--- config.mk ---
export PLATFORM = asap7
export DESIGN_NAME = ps2_kbd_matrix
export DESIGN_NICKNAME = d
export VERILOG_FILES = /design/src/rtl/ps2_kbd_matrix.sv
export SDC_FILE = /design/constraint.sdc
export NUM_CORES = 1
export LEC_CHECK = 0
export BUFFER_PORTS_ARGS = -buffer_cell BUFx2_ASAP7_75t_R
export CORE_MARGIN = 1
export CORE_UTILIZATION = 30
export CORNER = TC
export DETAILED_ROUTE_END_ITERATION = 10
export PLACE_DENSITY = 0.44
export SKIP_CTS_REPAIR_TIMING = 1
export SLEW_MARGIN = 40
export SYNTH_ARGS = -nofsm -noshare
export SYNTH_HDL_FRONTEND = slang
export SYNTH_SLANG_ARGS = --single-unit
--- constraint.sdc ---
# times in ps, capacitances in fF
create_clock -name clk14 -period 930 [get_ports clk14]
set_input_delay 93 -clock clk14 [delete_from_list [all_inputs] [get_ports clk14]]
set_output_delay 93 -clock clk14 [all_outputs]
set_load 0.5 [all_outputs]
--- src/rtl/ps2_kbd_matrix.sv ---
// PS/2 set-2 keyboard to ZX Spectrum 8x5 key matrix responder for the ULA row scan.
// Optional build macro CURSOR_KEYS_EN adds cursor/backspace keys as CAPS+digit chords.
module ps2_kbd_matrix #(
  parameter int FILTER_LEN     = 8,
  parameter int TIMEOUT_CYCLES = 14000
) (
  input  logic       clk14,
  input  logic       reset_n,
  input  logic       ps2_clk,
  input  logic       ps2_data,
  input  logic [7:0] rows,
  output logic [4:0] kbcolumns,
  output logic [7:0] code,
  output logic       code_strobe,
  output logic       frame_err,
  output logic       key_reset
);

  localparam int FW = $clog2(FILTER_LEN + 1);
  localparam int TW = $clog2(TIMEOUT_CYCLES + 1);
`ifdef CURSOR_KEYS_EN
  localparam int NCAPS = 7;  // lshift, rshift, left, down, up, right, backspace
`else
  localparam int NCAPS = 2;  // lshift, rshift
`endif

  typedef enum logic [2:0] {
    ST_NORMAL, ST_BREAK, ST_EXT, ST_EXT_BREAK, ST_SKIP
  } dec_state_e;

  logic ps2_clk_s1_q, ps2_clk_s1_d, ps2_clk_s2_q, ps2_clk_s2_d;
  logic ps2_data_s1_q, ps2_data_s1_d, ps2_data_s2_q, ps2_data_s2_d;
  logic filt_clk_q, filt_clk_d;
  logic [FW-1:0] filt_cnt_q, filt_cnt_d;
  logic [3:0] bit_cnt_q, bit_cnt_d;
  logic [7:0] shift_q, shift_d;
  logic parity_q, parity_d;
  logic [TW-1:0] tmo_q, tmo_d;
  dec_state_e state_q, state_d;
  logic [2:0] skip_q, skip_d;
  logic [39:0] keys_q, keys_d;
  logic [NCAPS-1:0] caps_q, caps_d;
  logic [1:0] sym_q, sym_d;
  logic f12_q, f12_d;
  logic [7:0] code_q, code_d;
  logic strobe_q, strobe_d;
  logic err_q, err_d;

  logic fall, byte_ok, make, ext;
  logic [6:0] map_hit;
  logic [39:0] matrix;
  logic [4:0] col_act;

  // Returns {hit, matrix index} for plain (non-extended) keys; index = row*5 + column.
  function automatic logic [6:0] map_base(input logic [7:0] b);
    case (b)
      8'h1A: map_base = {1'b1, 6'd1};   8'h22: map_base = {1'b1, 6'd2};
      8'h21: map_base = {1'b1, 6'd3};   8'h2A: map_base = {1'b1, 6'd4};
      8'h1C: map_base = {1'b1, 6'd5};   8'h1B: map_base = {1'b1, 6'd6};
      8'h23: map_base = {1'b1, 6'd7};   8'h2B: map_base = {1'b1, 6'd8};
      8'h34: map_base = {1'b1, 6'd9};   8'h15: map_base = {1'b1, 6'd10};
      8'h1D: map_base = {1'b1, 6'd11};  8'h24: map_base = {1'b1, 6'd12};
      8'h2D: map_base = {1'b1, 6'd13};  8'h2C: map_base = {1'b1, 6'd14};
      8'h16: map_base = {1'b1, 6'd15};  8'h1E: map_base = {1'b1, 6'd16};
      8'h26: map_base = {1'b1, 6'd17};  8'h25: map_base = {1'b1, 6'd18};
      8'h2E: map_base = {1'b1, 6'd19};  8'h45: map_base = {1'b1, 6'd20};
      8'h46: map_base = {1'b1, 6'd21};  8'h3E: map_base = {1'b1, 6'd22};
      8'h3D: map_base = {1'b1, 6'd23};  8'h36: map_base = {1'b1, 6'd24};
      8'h4D: map_base = {1'b1, 6'd25};  8'h44: map_base = {1'b1, 6'd26};
      8'h43: map_base = {1'b1, 6'd27};  8'h3C: map_base = {1'b1, 6'd28};
      8'h35: map_base = {1'b1, 6'd29};  8'h5A: map_base = {1'b1, 6'd30};
      8'h4B: map_base = {1'b1, 6'd31};  8'h42: map_base = {1'b1, 6'd32};
      8'h3B: map_base = {1'b1, 6'd33};  8'h33: map_base = {1'b1, 6'd34};
      8'h29: map_base = {1'b1, 6'd35};  8'h3A: map_base = {1'b1, 6'd37};
      8'h31: map_base = {1'b1, 6'd38};  8'h32: map_base = {1'b1, 6'd39};
      default: map_base = 7'd0;
    endcase
  endfunction

  always_comb begin
    ps2_clk_s1_d  = ps2_clk;
    ps2_clk_s2_d  = ps2_clk_s1_q;
    ps2_data_s1_d = ps2_data;
    ps2_data_s2_d = ps2_data_s1_q;
    filt_clk_d = filt_clk_q;
    filt_cnt_d = '0;
    bit_cnt_d  = bit_cnt_q;
    shift_d    = shift_q;
    parity_d   = parity_q;
    tmo_d      = tmo_q;
    state_d    = state_q;
    skip_d     = skip_q;
    keys_d     = keys_q;
    caps_d     = caps_q;
    sym_d      = sym_q;
    f12_d      = f12_q;
    code_d     = code_q;
    strobe_d   = 1'b0;
    err_d      = 1'b0;
    fall       = 1'b0;
    byte_ok    = 1'b0;
    make       = 1'b0;
    ext        = 1'b0;
    map_hit    = 7'd0;

    // Glitch filter: the level flips only after FILTER_LEN consecutive differing samples.
    if (ps2_clk_s2_q != filt_clk_q) begin
      if (filt_cnt_q == FW'(FILTER_LEN - 1)) begin
        filt_clk_d = ps2_clk_s2_q;
        fall       = filt_clk_q;
      end else begin
        filt_cnt_d = filt_cnt_q + 1'b1;
      end
    end

    if (fall) begin
      tmo_d = '0;
      case (bit_cnt_q)
        4'd0: begin
          if (ps2_data_s2_q) err_d = 1'b1;
          else               bit_cnt_d = 4'd1;
        end
        4'd9: begin
          parity_d  = ps2_data_s2_q;
          bit_cnt_d = 4'd10;
        end
        4'd10: begin
          bit_cnt_d = 4'd0;
          if (ps2_data_s2_q && (^{shift_q, parity_q})) byte_ok = 1'b1;
          else                                       err_d   = 1'b1;
        end
        default: begin
          shift_d   = {ps2_data_s2_q, shift_q[7:1]};
          bit_cnt_d = bit_cnt_q + 4'd1;
        end
      endcase
    end else if (bit_cnt_q != 4'd0) begin
      if (tmo_q == TW'(TIMEOUT_CYCLES - 1)) begin
        bit_cnt_d = 4'd0;
        tmo_d     = '0;
      end else begin
        tmo_d = tmo_q + 1'b1;
      end
    end else begin
      tmo_d = '0;
    end

    if (byte_ok) begin
      code_d   = shift_q;
      strobe_d = 1'b1;
      if (state_q == ST_SKIP) begin
        // Pause sequence tail: swallow the remaining bytes without decoding.
        skip_d = skip_q - 3'd1;
        if (skip_q == 3'd1) state_d = ST_NORMAL;
      end else if (shift_q == 8'hE1) begin
        state_d = ST_SKIP;
        skip_d  = 3'd7;
      end else if (shift_q == 8'hF0 && state_q == ST_NORMAL) begin
        state_d = ST_BREAK;
      end else if (shift_q == 8'hF0 && state_q == ST_EXT) begin
        state_d = ST_EXT_BREAK;
      end else if (shift_q == 8'hE0 && state_q == ST_NORMAL) begin
        state_d = ST_EXT;
      end else begin
        make    = (state_q == ST_NORMAL) || (state_q == ST_EXT);
        ext     = (state_q == ST_EXT) || (state_q == ST_EXT_BREAK);
        state_d = ST_NORMAL;
        if (!ext) begin
          map_hit = map_base(shift_q);
          if (map_hit[6]) keys_d[map_hit[5:0]] = make;
          case (shift_q)
            8'h12: caps_d[0] = make;
            8'h59: caps_d[1] = make;
            8'h14: sym_d[0]  = make;
            8'h07: f12_d     = make;
`ifdef CURSOR_KEYS_EN
            8'h66: caps_d[6] = make;
`endif
            default: ;
          endcase
        end else begin
          case (shift_q)
            8'h5A: keys_d[30] = make;
            8'h14: sym_d[1]   = make;
`ifdef CURSOR_KEYS_EN
            8'h6B: caps_d[2] = make;
            8'h72: caps_d[3] = make;
            8'h75: caps_d[4] = make;
            8'h74: caps_d[5] = make;
`endif
            default: ;
          endcase
        end
      end
    end
  end

  // Shared keys are the OR of their sources so one release never cancels another holder.
  always_comb begin
    matrix     = keys_q;
    matrix[0]  = |caps_q;
    matrix[36] = |sym_q;
`ifdef CURSOR_KEYS_EN
    matrix[19] = keys_q[19] | caps_q[2];
    matrix[24] = keys_q[24] | caps_q[3];
    matrix[23] = keys_q[23] | caps_q[4];
    matrix[22] = keys_q[22] | caps_q[5];
    matrix[20] = keys_q[20] | caps_q[6];
`endif
    col_act = 5'b00000;
    for (int i = 0; i < 8; i++) begin
      for (int j = 0; j < 5; j++) begin
        if (!rows[i]) col_act[j] = col_act[j] | matrix[i*5 + j];
      end
    end
  end

  always_ff @(posedge clk14 or negedge reset_n) begin
    if (!reset_n) begin
      ps2_clk_s1_q  <= 1'b1;
      ps2_clk_s2_q  <= 1'b1;
      ps2_data_s1_q <= 1'b1;
      ps2_data_s2_q <= 1'b1;
      filt_clk_q    <= 1'b1;
      filt_cnt_q    <= '0;
      bit_cnt_q     <= 4'd0;
      shift_q       <= 8'h00;
      parity_q      <= 1'b0;
      tmo_q         <= '0;
      state_q       <= ST_NORMAL;
      skip_q        <= 3'd0;
      keys_q        <= 40'd0;
      caps_q        <= '0;
      sym_q         <= 2'b00;
      f12_q         <= 1'b0;
      code_q        <= 8'h00;
      strobe_q      <= 1'b0;
      err_q         <= 1'b0;
    end else begin
      ps2_clk_s1_q  <= ps2_clk_s1_d;
      ps2_clk_s2_q  <= ps2_clk_s2_d;
      ps2_data_s1_q <= ps2_data_s1_d;
      ps2_data_s2_q <= ps2_data_s2_d;
      filt_clk_q    <= filt_clk_d;
      filt_cnt_q    <= filt_cnt_d;
      bit_cnt_q     <= bit_cnt_d;
      shift_q       <= shift_d;
      parity_q      <= parity_d;
      tmo_q         <= tmo_d;
      state_q       <= state_d;
      skip_q        <= skip_d;
      keys_q        <= keys_d;
      caps_q        <= caps_d;
      sym_q         <= sym_d;
      f12_q         <= f12_d;
      code_q        <= code_d;
      strobe_q      <= strobe_d;
      err_q         <= err_d;
    end
  end

  assign kbcolumns   = ~col_act;
  assign code        = code_q;
  assign code_strobe = strobe_q;
  assign frame_err   = err_q;
  assign key_reset   = f12_q;

endmodule
### Word-level counts from Yosys, hierarchy flattened

Memory sizes are Yosys's and may differ from the RTL's.
Cells that the tools add are included.

| operators by class | value |
|---|---|
| $add $sub $neg | 4 |
| order comparisons | 2 |
| equal/unequal tests | 20 |
| muxes and demuxes | 82 |
| reduce and logical (&&, ||, !) cells | 31 |
| bitwise operators | 43 |

Operators by type and width:

| operator | count |
|---|---|
| two-way mux 7 bit | 8 |
| AND reduction 8 bit | 7 |
| two-way mux 1 bit | 52 |
| two-way mux 14 bit | 3 |
| bitwise mux 40 bit | 1 |
| OR 1 bit | 35 |
| two-way mux 31 bit | 1 |
| equality test 8 bit (second input constant) | 3 |
| two-way mux 4 bit | 6 |
| equality test 8 x 5 -> 1 bit (second input constant) | 2 |
| equality test 8 x 7 -> 1 bit (second input constant) | 2 |
| two-way mux 3 bit | 5 |
| adder 14 x 1 -> 14 bit (second input constant) | 1 |
| equality test 14 bit (second input constant) | 1 |
| one-hot mux 4 bit (3 select lines) | 1 |
| AND reduction 2 bit | 5 |
| XOR reduction 9 bit | 1 |
| adder 4 x 1 -> 4 bit (second input constant) | 2 |
| equality test 4 bit (second input constant) | 2 |
| equality test 8 x 3 -> 1 bit (second input constant) | 1 |
| nonzero test 2 bit | 4 |
| less-than comparator 6 x 7 -> 1 bit (second input constant) | 1 |
| NOT 1 bit | 7 |
| demux 1 bit (select 6 bit) | 1 |
| other kinds (20) | 30 |

| storage, ports and cells | value |
|---|---|
| input port bits | 12 |
| memory bits (read-only) | 896 |
| bits in registers | 97 |
| memories kept | 1 |
| output and inout bits | 16 |

Memory list:

| name | depth | bits a word | rd ports | clocked after memory_dff | write ports | RTL line | RTL |
|---|---|---|---|---|---|---|---|
| (name not given) | 128 | 7 | 1 | 0 | 0 | 56 | `case (b)` |

### Longest topological paths before layout

| depth | value |
|---|---|
| word-level depth | 17 |
| mapped depth | 11 |

### Worst setup path before layout

Ideal clock, no wire load.

| timing | value |
|---|---|
| kind | register to register |
| start point | reg filt_cnt_q[0] |
| end point | reg keys_q[8] |
| data required time | 922.3 ps |
| path slack | 529.5 ps |
| cell stages (with the launch flop) | 10 |
| setup time | 7.7 ps |
| period minus slack after synthesis | 400.5 ps |
| buffers on the path | 2 |
| arrival time | 392.9 ps |
| cell sequence | DFFASRHQNx1 OR3x2 OR4x1 BUFx6f OR5x1 OA21x2 OR4x2 BUFx6f OR3x1 AND2x4 |

| on the way | value |
|---|---|
| cells in the longest elaborated chain, start to end | 5 |

Ends and longest elaborated chain:

| what | RTL line | RTL |
|---|---|---|
| from (decl) | 34 | `logic [FW-1:0] filt_cnt_q, filt_cnt_d;` |
| from (signal assigned) | 245 | `filt_cnt_q <= filt_cnt_d;` |
| equality test 4 x 3 -> 1 bit | 108 | `if (filt_cnt_q == FW'(FILTER_LEN - 1)) begin` |
| two-way mux 1 bit | 108 |  |
| two-way mux 1 bit | 107 | `if (ps2_clk_s2_q != filt_clk_q) begin` |
| two-way mux 1 bit | 116 | `if (fall) begin` |
| AND reduction 8 bit (no line) | -- |  |
| to (signal assigned) | 252 | `keys_q <= keys_d;` |
| to (decl) | 41 | `logic [39:0] keys_q, keys_d;` |

Every way passes these cells.
A chain may end at the register's enable or synchronous reset.

### Worst setup path after layout

| timing | value |
|---|---|
| start point | reg shift_q[5] |
| end point | reg keys_q[5] |

| on the way | value |
|---|---|
| cells in the longest elaborated chain, start to end | 14 |
| elaborated cells between the ends (all ways) | 31 |
| classes of those cells | order compare (2); eq/ne (3); mux (14); bitwise (4); reduce/logical (7); memory (1) |

Ends and longest elaborated chain:

| what | RTL line | RTL |
|---|---|---|
| from (decl) | 36 | `logic [7:0] shift_q, shift_d;` |
| from (signal assigned) | 247 | `shift_q <= shift_d;` |
| memory read (128 x 7 bit) | -- |  |
| two-way mux 7 bit | 56 |  |
| two-way mux 7 bit | 168 | `if (!ext) begin` |
| two-way mux 7 bit | 162 | `end else if (shift_q == 8'hE0 && state_q == ST_NORMAL) begin` |
| two-way mux 7 bit | 160 | `end else if (shift_q == 8'hF0 && state_q == ST_EXT) begin` |
| two-way mux 7 bit | 158 | `end else if (shift_q == 8'hF0 && state_q == ST_NORMAL) begin` |
| two-way mux 7 bit | 155 | `end else if (shift_q == 8'hE1) begin` |
| two-way mux 7 bit | 151 | `if (state_q == ST_SKIP) begin` |
| two-way mux 7 bit | 148 | `if (byte_ok) begin` |
| less-than comparator 6 x 7 -> 1 bit (not written as such) or greater-or-equal comparator 6 x 1 -> 1 bit (tied branches) | 170 | `if (map_hit[6]) keys_d[map_hit[5:0]] = make;` |
| logical AND 1 bit (not written as such) | 170 |  |
| two-way mux 1 bit (not written as such) | 170 |  |
| demux 1 bit (select 6 bit) | 170 |  |
| bitwise mux 40 bit | 170 |  |

Several ways; a longest one is shown, not always the timed one. The select of a mux whose other input is x is not followed.

==> run_results.csv <==
group,metric,value,unit
detailed_routing,vias_per_cell,7.21,
critical_path,crit_required,995,ps
min_path,hp-class,"primary input to async pin",
detailed_routing,drt-initial-drc-count,151,
run_status,outcome,"complete, no violations",
global_route,grt_pass1_wl,3060,um
detailed_routing,m4_length,104,um
sta,drv_slew,0,
detailed_routing,m3_length,975,um
clocking,clkSlewWorstSetupHoldPaths,31,ps
detailed_routing,vias,6240,
synthesis,synthSimpleGateAreaFrac,0.302,
synthesis,yosys.area.top_type,"DFFASRHQNx1",
synthesis,syn_inst,633,
global_route,grt_usage,0.0656,
detailed_routing,ant_nets,0,
sta,setup_tns,0,ps
detailed_routing,drc,0,
critical_path,critPathMaxFanout,14,
synthesis,synth_area_per_cell,0.140,um^2
sta,rsz0062_at_grt,"no",
synthesis,synth_flop_cell,"DFFASRHQNx1",
detailed_routing,m2Wirelength,847,um
floorplanning,die_h,19.2,um
global_route,grt_max_degree,61,
sta,maxClockFrequency,1880,MHz
sta,period_needed,532,ps
clocking,htree_levels,3,
placement,place_area,95.6,um^2
cells_and_area,multi_input_area,47.0,um^2
synthesis,yosysWarnings,1,
cells_and_area,drive_gt1_frac,0.265,
synthesis,ys_seq_elements,95,
synthesis,synth_adder_area_share,0,
sta,finalHoldViolCount,0,
critical_path,crit_type,"flip-flop to flip-flop",
sta,fin_crit_sh,0.572,
cells_and_area,stdcell_area,98.7,um^2
cells_and_area,register_area,36.0,um^2
critical_path,worstPathArrival,597,ps
cells_and_area,diodes,0,
synthesis,ys_top_cells_by_area,"DFFASRHQNx1 41%, OR3x1 7.2%, OAI21x1 6.1%",
clocking,cts_root_buf,"BUFx4",
pwr,peakVddDrop,0.583,mV
synthesis,synth_comb_area_leader,"simple AND/OR/NAND/NOR gates",
clocking,clk_latency,69,ps
floorplanning,core,291,um^2
clocking,numCtsBuffers,9,
floorplanning,start_util,0.304,
floorplanning,fp.dieW,19.2,um
placement,io_buffers,27,
placement,dp.final_hpwl,1390,um
synthesis,syn_area,88.4,um^2
floorplanning,row_count,63,
cells_and_area,fillerInstances,1403,
detailed_routing,finalWirelength,1950,um
synthesis,async_flop_share,1.00,
placement,gp_congestion,0.549,
floorplanning,die-area,367,um^2
cells_and_area,mostFrequentLayoutCells,"95 x DFFASRHQNx1, 95 x TIEHIx1, 73 x OR3x1, 56 x AND2x2, 54 x NAND2x1",
critical_path,end_kind,"flip-flop",
synthesis,synth-compound-area-share,0.204,
clocking,cts_tree,"done",
run,maxCapViolCount,0,
sta,setup_viol,0,
global_route,grt_remaining_overflow,0,
sta,finClkSkew,6.08,ps
floorplanning,io-pin-count,28,
cells_and_area,syn_to_final_growth,11.6,%
pwr,p_per_area,1620,mW/mm^2
sta,worst_pin_slew,173,ps
clocking,clock_path_buffers,2,
clocking,cts.sinks,95,
cells_and_area,fin_nets,746,
critical_path,start_kind,"flip-flop",
synthesis,synth_top_area_share,0.407,
sta,max-slew-margin-rel,0.461,
synthesis,synth_xor_area_frac,0.0257,
pwr,power_leakage,80.8,nW
synthesis,ys_types,41,
detailed_routing,first_pass_iters,4,
synthesis,ys_seq_area_frac,0.407,
detailed_routing,routedWlPerCell,2.25,um
global_route,grt_pass1_vias,5595,
## Yosys cell counts, drive strengths merged, types with 3 or more instances
library cell   n
AO32           3
AND2          58
OR4            9
OA22          15
NAND2         54
AOI21          6
DFFASRHQN     95
XNOR2          6
AO21          26
OA21          31
OR2            8
NOR2          17
INV           38
OA222          3
NAND3          6
AND3          30
AOI22          4
BUF           43
OAI21         46
AO22           4
AND5           4
XOR2           8
AND4          15
OA211          8
OR3           75
OR5           10
## worst paths after layout
| check | startpoint | end | slack (ps) | depth (start not counted) |
|---|---|---|---|---|
| max in group asynchronous | reset_n | ps2_clk_s1_q | 741 | 3 |
| min in group clk14 | ps2_data | ps2_data_s1_q | 19 | 1 |
| hold / removal | reset_n | keys_q[38] | 17 | 1 |
| hold reg to reg | ps2_clk_s1_q | ps2_clk_s2_q | 45 | 1 |
| setup / recovery | shift_q[5] | keys_q[5] | 398 | 8 |
| setup reg to reg | shift_q[5] | keys_q[5] | 398 | 8 |
## registers in the layout (all words and copies together) (netlist names)
| name | count |
|---|---|
| keys_q | 38 |
| tmo_q | 14 |
| code | 8 |
| shift_q | 8 |
| bit_cnt_q | 4 |
| filt_cnt_q | 4 |
| skip_q | 3 |
| state_q | 3 |
| caps_q | 2 |
| sym_q | 2 |
| code_strobe | 1 |
| filt_clk_q | 1 |
| frame_err | 1 |
| key_reset | 1 |
| parity_q | 1 |
| ps2_clk_s1_q | 1 |
| ps2_clk_s2_q | 1 |
| ps2_data_s1_q | 1 |
| ps2_data_s2_q | 1 |
## worst max-delay path, stage by stage (launching register included)
cell and delay [ps]:
DFFASRHQNx1 120, INVx1 76, AND5x1 53, AO33x2 44, OR3x1 41, OR3x1 39
OR4x1 84, OR3x1 44, AND2x2 20
## power by group
part           switching (W)  internal [W]
Clock              0.0000475     0.0000255
Sequential        0.00000291     0.0000696
Combinational     0.00000833    0.00000562
Total              0.0000587      0.000101
## cell families (layout without fill, tap and decap cells)
group	Yosys count	in the layout
xor+xnor	14	14
other cells	1	95
simple gates	288	288
flops	95	95
compound gates	154	154
buf+inv	81	93
## routing by layer
layer  share of wire  global-route usage  vias up
M4             0.053              0.0144       19
M7                 0                   0        -
M3              0.50               0.132      221
M6                 0                   0        0
M2              0.43               0.160     3660
M5             0.011              0.0128        0
M1                 -                   -     2340
## stage by stage
stage	utilization	power (W)	hold slack (ps)	worst slack [ps]	std cells
3_3_place_gp	0.325	0.0000879	46.8	394	838
5_1_grt	0.339	0.000167	11.9	380	865
6_report	0.339	0.000160	17.4	398	865
4_1_cts	0.336	0.000161	14.6	398	861
2_1_floorplan	-	0.0000833	46.6	529	727
3_5_place_dp	0.328	0.0000882	47.1	404	845
## area by class of cell
cell class | count | area share
multi-input combinational | 456 | 0.476
sequential | 95 | 0.365
tie | 95 | 0.0421
timing repair buffer | 39 | 0.0411
tap | 126 | 0.0372
inverter | 38 | 0.0168
clock buffer | 10 | 0.0111
clock inverter | 6 | 0.0108
Power figures use the tool's default switching activity.
